## src/rtl/sva_sched_pkg.sv

```systemverilog
// Shared types for the SVA thread scheduler: controller states, the per-thread
// table entry, and the evaluator's reserved state codes.
package sva_sched_pkg;

    localparam int STATE_W_DEF = 32;
    localparam int TIMER_W_DEF = 8;

    typedef enum logic [2:0] {
        IDLE,
        ISSUE,
        WAIT,
        SPAWN_ISSUE,
        SPAWN_WAIT,
        COMMIT
    } ctrl_state_t;

    typedef struct packed {
        logic [TIMER_W_DEF-1:0] start_period;
        logic [STATE_W_DEF-1:0] fsm_cur;
    } sva_thread_t;

    // Two's-complement codes: S0 = 0, SEND = -1, SLAZY = -2
    localparam logic [STATE_W_DEF-1:0] S0    = 32'h0000_0000;
    localparam logic [STATE_W_DEF-1:0] SEND  = 32'hFFFF_FFFF;
    localparam logic [STATE_W_DEF-1:0] SLAZY = 32'hFFFF_FFFE;

endpackage

```

## src/rtl/sva_gclk_edge_det.sv

```systemverilog
// Samples the user clock as data in the sys_clk domain and flags its rising edge.
// grst holds both sample flops cleared, so no edge can be seen while it is high.
module sva_gclk_edge_det (
    input  logic i_sys_clk,
    input  logic i_sys_rst_n,
    input  logic i_gclk,
    input  logic i_grst,
    output logic o_rise
);

    logic r_d0;
    logic r_d1;

    always_ff @(posedge i_sys_clk) begin
        if (!i_sys_rst_n || i_grst) begin
            r_d0 <= 1'b0;
            r_d1 <= 1'b0;
        end else begin
            r_d0 <= i_gclk;
            r_d1 <= r_d0;
        end
    end

    assign o_rise = r_d0 & ~r_d1;

endmodule

```

## src/rtl/sva_thread_sched.sv

```systemverilog
// Per gclk round: replays every live assertion thread through the shared evaluator,
// then one freshly spawned thread, compacting survivors back into the table.
//
// state       | meaning
// IDLE        | waiting for a gclk rise
// ISSUE       | requesting evaluation of slot[rd_idx]
// WAIT        | waiting for that slot's result
// SPAWN_ISSUE | requesting evaluation of a new S0 thread
// SPAWN_WAIT  | waiting for the spawned thread's result
// COMMIT      | publishing the compacted table size
module sva_thread_sched
    import sva_sched_pkg::*;
#(
    parameter int NUM_THREADS = 4,
    parameter int STATE_W     = STATE_W_DEF,
    parameter int TIMER_W     = TIMER_W_DEF,
    parameter int CNT_W       = 16
) (
    input  logic                           sys_clk,
    input  logic                           sys_rst_n,
    input  logic                           gclk,
    input  logic                           grst,
    input  logic [TIMER_W-1:0]             timer,
    output logic                           eval_req_valid,
    input  logic                           eval_req_ready,
    output logic [STATE_W-1:0]             eval_req_state,
    output logic [TIMER_W-1:0]             eval_req_start,
    input  logic                           eval_rsp_valid,
    input  logic                           eval_rsp_active,
    input  logic [STATE_W-1:0]             eval_rsp_state,
    input  logic                           eval_rsp_succ,
    input  logic                           eval_rsp_fail,
    output logic                           busy,
    output logic [$clog2(NUM_THREADS):0]   live_cnt,
    output logic [CNT_W-1:0]               succ_cnt,
    output logic [CNT_W-1:0]               fail_cnt,
    output logic                           overflow,
    output logic                           missed_edge
);

    localparam int LW = $clog2(NUM_THREADS) + 1;
    localparam int IW = $clog2(NUM_THREADS);
    localparam logic [LW-1:0]    LW_ONE  = 1;
    localparam logic [LW-1:0]    LW_FULL = LW'(NUM_THREADS);
    localparam logic [CNT_W-1:0] CNT_ONE = 1;

    ctrl_state_t      r_state;
    ctrl_state_t      w_state_nxt;
    sva_thread_t      r_slot [NUM_THREADS];
    logic [LW-1:0]    r_snap;
    logic [LW-1:0]    r_rd_idx;
    logic [LW-1:0]    r_wr_idx;
    logic [LW-1:0]    r_live_cnt;
    logic [TIMER_W-1:0] r_spawn_start;
    logic [CNT_W-1:0] r_succ_cnt;
    logic [CNT_W-1:0] r_fail_cnt;
    logic             r_overflow;
    logic             r_missed_edge;

    logic             w_rise;
    logic             w_last_slot;
    logic             w_table_full;
    logic             w_rsp_take;
    sva_thread_t      w_cur;

    sva_gclk_edge_det u_edge_det (
        .i_sys_clk   (sys_clk),
        .i_sys_rst_n (sys_rst_n),
        .i_gclk      (gclk),
        .i_grst      (grst),
        .o_rise      (w_rise)
    );

    assign w_cur        = r_slot[r_rd_idx[IW-1:0]];
    assign w_last_slot  = (r_rd_idx == r_snap - LW_ONE);
    assign w_table_full = (r_wr_idx == LW_FULL);
    assign w_rsp_take   = eval_rsp_valid && ((r_state == WAIT) || (r_state == SPAWN_WAIT));

    always_ff @(posedge sys_clk) begin
        if (!sys_rst_n) r_state <= IDLE;
        else            r_state <= w_state_nxt;
    end

    always_comb begin
        w_state_nxt = r_state;
        case (r_state)
            IDLE:        if (w_rise)         w_state_nxt = (r_live_cnt != '0) ? ISSUE : SPAWN_ISSUE;
            ISSUE:       if (eval_req_ready) w_state_nxt = WAIT;
            WAIT:        if (eval_rsp_valid) w_state_nxt = w_last_slot ? SPAWN_ISSUE : ISSUE;
            SPAWN_ISSUE: if (eval_req_ready) w_state_nxt = SPAWN_WAIT;
            SPAWN_WAIT:  if (eval_rsp_valid) w_state_nxt = COMMIT;
            COMMIT:                          w_state_nxt = IDLE;
            default:                         w_state_nxt = IDLE;
        endcase
    end

    always_comb begin
        eval_req_valid = 1'b0;
        eval_req_state = '0;
        eval_req_start = '0;
        busy           = 1'b1;
        case (r_state)
            IDLE: busy = 1'b0;
            ISSUE: begin
                eval_req_valid = 1'b1;
                eval_req_state = w_cur.fsm_cur;
                eval_req_start = w_cur.start_period;
            end
            SPAWN_ISSUE: begin
                eval_req_valid = 1'b1;
                eval_req_state = S0;
                eval_req_start = r_spawn_start;
            end
            default: ;
        endcase
    end

    always_ff @(posedge sys_clk) begin
        if (!sys_rst_n) begin
            for (int i = 0; i < NUM_THREADS; i++) r_slot[i] <= '0;
            r_snap        <= '0;
            r_rd_idx      <= '0;
            r_wr_idx      <= '0;
            r_live_cnt    <= '0;
            r_spawn_start <= '0;
            r_succ_cnt    <= '0;
            r_fail_cnt    <= '0;
            r_overflow    <= 1'b0;
            r_missed_edge <= 1'b0;
        end else begin
            if (r_state == IDLE && w_rise) begin
                r_snap   <= r_live_cnt;
                r_rd_idx <= '0;
                r_wr_idx <= '0;
            end
            if (w_rise && r_state != IDLE) r_missed_edge <= 1'b1;

            // timer is frozen on entry so the spawn request stays stable while stalled
            if (w_state_nxt == SPAWN_ISSUE && r_state != SPAWN_ISSUE) r_spawn_start <= timer;

            // wr_idx never passes rd_idx, so writing in place cannot clobber an unread slot
            if (r_state == WAIT && eval_rsp_valid) begin
                if (eval_rsp_active) begin
                    r_slot[r_wr_idx[IW-1:0]] <= '{start_period: w_cur.start_period,
                                                  fsm_cur:      eval_rsp_state};
                    r_wr_idx <= r_wr_idx + LW_ONE;
                end
                r_rd_idx <= r_rd_idx + LW_ONE;
            end

            if (r_state == SPAWN_WAIT && eval_rsp_valid && eval_rsp_active) begin
                if (w_table_full) begin
                    r_overflow <= 1'b1;
                end else begin
                    r_slot[r_wr_idx[IW-1:0]] <= '{start_period: r_spawn_start,
                                                  fsm_cur:      eval_rsp_state};
                    r_wr_idx <= r_wr_idx + LW_ONE;
                end
            end

            if (w_rsp_take && eval_rsp_succ && !(&r_succ_cnt)) r_succ_cnt <= r_succ_cnt + CNT_ONE;
            if (w_rsp_take && eval_rsp_fail && !(&r_fail_cnt)) r_fail_cnt <= r_fail_cnt + CNT_ONE;

            if (r_state == COMMIT) r_live_cnt <= r_wr_idx;
        end
    end

    assign live_cnt    = r_live_cnt;
    assign succ_cnt    = r_succ_cnt;
    assign fail_cnt    = r_fail_cnt;
    assign overflow    = r_overflow;
    assign missed_edge = r_missed_edge;

endmodule

```

## config.mk

```make
export PLATFORM = asap7
export DESIGN_NAME = sva_thread_sched
export DESIGN_NICKNAME = d
export VERILOG_FILES = /design/src/rtl/sva_sched_pkg.sv /design/src/rtl/sva_gclk_edge_det.sv /design/src/rtl/sva_thread_sched.sv
export SDC_FILE = /design/constraint.sdc
export NUM_CORES = 1
export LEC_CHECK = 0
export BUFFER_PORTS_ARGS = -buffer_cell BUFx2_ASAP7_75t_R
export CAP_MARGIN = 30
export CORE_UTILIZATION = 60
export CORNER = TC
export CTS_CLUSTER_DIAMETER = 15
export DETAILED_ROUTE_END_ITERATION = 12
export PLACE_DENSITY_LB_ADDON = 0.12
export SYNTH_ARGS = -nofsm -noshare
export SYNTH_HDL_FRONTEND = slang
export SYNTH_SLANG_ARGS = --single-unit
```

## constraint.sdc

```tcl
# times in ps, capacitances in fF
create_clock -name sys_clk -period 790 [get_ports sys_clk]
set_input_delay 39.5 -clock sys_clk [delete_from_list [all_inputs] [get_ports sys_clk]]
set_output_delay 39.5 -clock sys_clk [all_outputs]
set_load 2 [all_outputs]
```

---- Word-level counts from Yosys, hierarchy flattened ----
Memories as Yosys holds them, arrays and structs flattened. A register that Yosys moved wholly into a read port is not among the register bits.
Cells that the tools add are included.
word-level totals
  latch bits .............................. 0
  memories ................................ 1
  memory bits (writable) .................. 160
  bits in read-only memories .............. 0
  input bits .............................. 49
  bits in registers ....................... 59
  word-level logic and storage cells ...... 89
  output and inout port bits .............. 79
cells by class
  bitwise gates (word level) .............. 3
  magnitude comparators ................... 0
  reduce and logical (&&, ||, !) cells .... 25
  shift operators ......................... 0
  multipliers ............................. 0
  add/sub/neg operators ................... 5
  mux-type cells .......................... 34
  equal/unequal tests ..................... 9
  div/mod/pow operators ................... 0
memories
  name    depth  bits a word  rd ports  clocked after memory_dff  write ports  line                    RTL
  r_slot  4      40           1         1                         4            sva_thread_sched.sv:49  sva_thread_t r_slot [NUM_THREADS];
operator list
  operator                                                            count
  40-bit two-way mux                                                  2
  40-bit OR reduction                                                 1
  3-bit two-way mux                                                   12
  16-bit by 1-bit adder with 16-bit output, second input constant     2
  32-bit two-way mux                                                  1
  16-bit AND reduction                                                2
  8-bit one-hot mux with 2 select lines                               1
  3-bit one-hot mux with 5 select lines                               1
  1-bit two-way mux                                                   12
  1-bit logical AND                                                   11
  2-bit two-way mux                                                   5
  3-bit by 2-bit == test with 1-bit output, second input constant     3
  3-bit == test, second input constant                                3
  3-bit by 1-bit adder with 3-bit output, second input constant       2
  3-bit nonzero test                                                  2
  3-bit by 1-bit == test with 1-bit output, second input constant     1
  3-bit == test                                                       1
  1-bit zero test                                                     3
  3-bit zero test                                                     1
  3-bit by 2-bit != test with 1-bit output, second input constant     1
  3-bit by 1-bit subtractor with 3-bit output, second input constant  1
  1-bit logical OR                                                    2
  2-bit AND reduction                                                 1
  2-bit nonzero test                                                  1
  4 further kinds                                                     4

---- Logic depth before layout (Yosys ltp) ----
  depth after elaboration ................. 9
  gate-level depth with buffers ........... 10
  gate-level depth less buffers ........... 6

---- By module ----
From an unflattened synthesis, not the netlist that was laid out.
unflattened totals
  cells, all modules ...................... 1192
  area total of the unflattened synthesis .. 150.466 um^2
modules (own cells, without submodules)
  module             instances  area an instance (um^2)  cells each  seq. area each (um^2)
  sva_thread_sched   1          149.474                  1185        63.860
  sva_gclk_edge_det  1          0.991                    7           0.583

---- Least setup slack after synthesis ----
No wires, ideal clock.
  path type ............................... register to output
  start ................................... reg with a tool-made name
  end ..................................... out eval_req_state[10]
  path slack .............................. 490.1 ps
  cell stages (with the launch flop) ...... 8
  arrival time ............................ 260.4 ps
  data required time ...................... 750.5 ps
  path buffers ............................ 4
  cells stage by stage .................... DFFHQNx1 BUFx2 BUFx2 BUFx2 BUFx2 NAND2x1 OA211x2 OA21x2
RTL lines
  element        line                    RTL
  end, declared  sva_thread_sched.sv:26  output logic [STATE_W-1:0] eval_req_state,

==> results.py <==
metrics = {
    "synth": {
        "ys_ff_latch": 221,
        "synth_area_um2": 153,
        "yosys.cell_types.count": 40,
        "syn_area_per_cell_um2": 0.126,
        "synthTopCellsByArea": "DFFHQNx1 42%, OA211x2 7.8%, AO22x1 6.9%",
        "ys_seq_area_share_pct": 42.1,
        "post-synth-top-area-fraction_pct": 42.1,
        "yosysWarnings": 1,
        "synth_area_leader_cell": "DFFHQNx1",
        "syn_inst": 1218,
        "synth_nets": 1267,
    },
    "grt": {
        "grt_max_degree": 79,
        "grt_usage_pct": 11.4,
        "globalRouteOverflowTotal": 0,
        "grt_pass1_vias": 10200,
        "grt_pass1_wl_mm": 4.96,
    },
    "critical_path": {
        "cpPeakStageDelay_ps": 120,
        "r2r_slack_ps": 295,
        "cp_max_fo": 41,
        "required_ps": 751,
        "crit_path_end_kind": "output pin",
        "path_class": "register to output pin",
        "path_common_cell": "OA211x2",
        "arrival_ps": 521,
        "slowest_stage": "INVx1",
        "crit_family": "buffers and inverters",
        "path_cells": "BUFx3, INVx1, OA211x2, OR3x1, OA211x2, BUFx2",
        "path_buf_inv": 3,
        "cp-start-kind": "register",
    },
    "place": {
        "gp_congestion": 0.561,
        "hpwl_mm": 1.98,
        "port_buffers": 127,
    },
    "timing": {
        "max_slew.worst_pin.slew_ps": 272,
        "fin_setup_tns_ps": 0,
        "finalSetupViolations": 0,
        "fin_crit_ps": 560,
        "rsz0062_at_grt": "false",
        "whs_ps": 4.76,
        "fin_crit_sh_pct": 70.9,
        "finalHoldViolCount": 0,
        "skew_ps": 8.50,
        "slew_violations": 0,
        "max_freq_mhz": 1790,
        "maxSlewHeadroom_pct": 15.1,
    },
    "floorplan": {
        "fp.dieW_um": 18.0,
        "die-area_um2": 323,
        "core_um2": 249,
        "die_h_um": 18.0,
        "initial_core_util_pct": 61.4,
        "rows": 58,
        "io_pins": 128,
    },
    "power": {
        "powerDensity_nw_per_um2": 3610,
        "internal_power_mw": 0.497,
        "switching_power_mw": 0.142,
        "p_leak_nw": 179,
        "power_frac_seq_pct": 52.9,
        "power_mw": 0.639,
        "p_comb_share_pct": 6.7,
        "max-vdd-ir-drop_uv": 2310,
        "clkPwrFrac_pct": 40.4,
        "p_sw_share_pct": 22.2,
    },
    "cells_and_area": {
        "area_growth_pct": 15.6,
        "nets": 1493,
        "mostFrequentLayoutCells": "289 x BUFx2, 226 x INVx1, 220 x DFFHQNx1",
        "n_antenna_cell": 0,
        "drive_gt1_share_pct": 39.3,
        "final_common_cell": "BUFx2",
    },
    "clocking": {
        "clk_latency_ps": 98,
        "cts_buffers": 27,
        "clock_path_buffers": 3,
        "root_buffer": "BUFx4",
        "h-tree-depth": 1,
        "cts_sinks": 221,
        "post_cts.repair.setup_buffers": 0,
        "cts_tree": "done",
        "cts.clk_slew.worst_paths_ps": 16,
    },
    "route": {
        "ant_nets": 0,
        "m2_length_mm": 1.27,
        "drt-wirelength-per-cell_um": 1.99,
        "avgViaCountPerCell": 7.27,
        "wl_m4_um": 315,
        "routed_wl_mm": 3.15,
        "firstDrtPassIters": 4,
        "wl_m3_mm": 1.46,
        "drt_iter0_markers": 255,
        "drc": 0,
        "vias": 11500,
    },
    "hold_path": {
        "hold_class": "primary input to register",
    },
    "outcome": {
        "status": "complete, no violations",
    },
    "run": {
        "cap_viol_max_count": 0,
    },
}
==> stage by stage <==
step	cell area (µm²)	cells	setup slack, ps	util (%)
after CTS	176	1564	232	70.4
final	177	1580	230	71.0
after global placement	159	1382	315	63.8
after detailed placement	160	1385	313	64.1
after floorplan	153	1218	490	-
after global routing	177	1580	207	71.0
==> kinds of logic (layout without fill, tap and decap cells) <==
kind of cell,after synthesis,after routing,synth area share (%)
flops,221,221,42.1
buf+inv,313,559,11.2
compound gates,362,362,27.0
simple gates,306,306,18.0
xor+xnor,16,16,1.70
==> final cells by class <==
class	count	area, µm²
fill	1305	72.4
multi-input combinational	684	71.6
sequential	221	64.5
timing repair buffer	282	21.2
inverter	228	10.0
clock buffer	48	6.25
tap	116	3.38
clock inverter	1	0.117
==> registers in the layout, summed over array words and instances (netlist names), named ones only <==
name / flops
r_snap: 3
u_edge_det.r_d1: 1
fail_cnt: 16
r_spawn_start: 8
u_edge_det.r_d0: 1
live_cnt: 3
r_rd_idx: 3
overflow: 1
succ_cnt: 16
r_wr_idx: 3
missed_edge: 1
r_state: 3
r_slot: 160
==> path summary, 6_finish.rpt <==
kind / from / to / depth (start not counted)
max: register / eval_req_start[5] / 6
min reg2reg: r_slot[2][35] / r_slot[2][35] / 1
max reg2reg: r_state[1] / r_slot[0][4] / 7
min: eval_req_ready / r_state[2] / 4
==> power by group through the flow <==
stage	Sequential [mW]	Combinational, mW	Clock, mW
after floorplan	0.348	0.0243	0
after global placement	0.349	0.0311	0
after detailed placement	0.349	0.0320	0
after CTS	0.338	0.0411	0.259
after global routing	0.338	0.0447	0.270
final	0.338	0.0426	0.259
==> worst min-delay path, cell delays in order <==
cell,delay (ps)
BUFx2,15
BUFx2,22
AND3x1,17
OA21x2,22
==> routing by layer <==
metal / vias up / global-route usage, % / share of wire, %
M7: - / 0 / 0
M6: 0 / 0 / 0
M5: 0 / 2.34 / 3.2
M4: 123 / 2.29 / 10
M3: 693 / 22.2 / 46
M2: 6101 / 28.8 / 40
M1: 4568 / - / -
==> synthesized netlist by cell type, drive strengths merged <==
library cell	count
AND2	19
AND3	89
AND4	10
AND5	1
AO21	84
AO22	92
AO221	1
AO32	8
AOI21	7
AOI211	1
BUF	85
DFFHQN	221
INV	228
NAND2	113
NOR2	19
NOR3	1
OA21	47
OA211	103
OA22	3
OAI21	7
OAI22	9
OR2	16
OR3	20
OR4	14
OR5	4
XNOR2	14
XOR2	2
==> timing repair <==
action | CTS | global route
endpoints found under the hold margin | 141 | 43
gates resized for setup | 0 | 0
hold buffers | 130 | 15
Power figures use the tool's default switching activity.
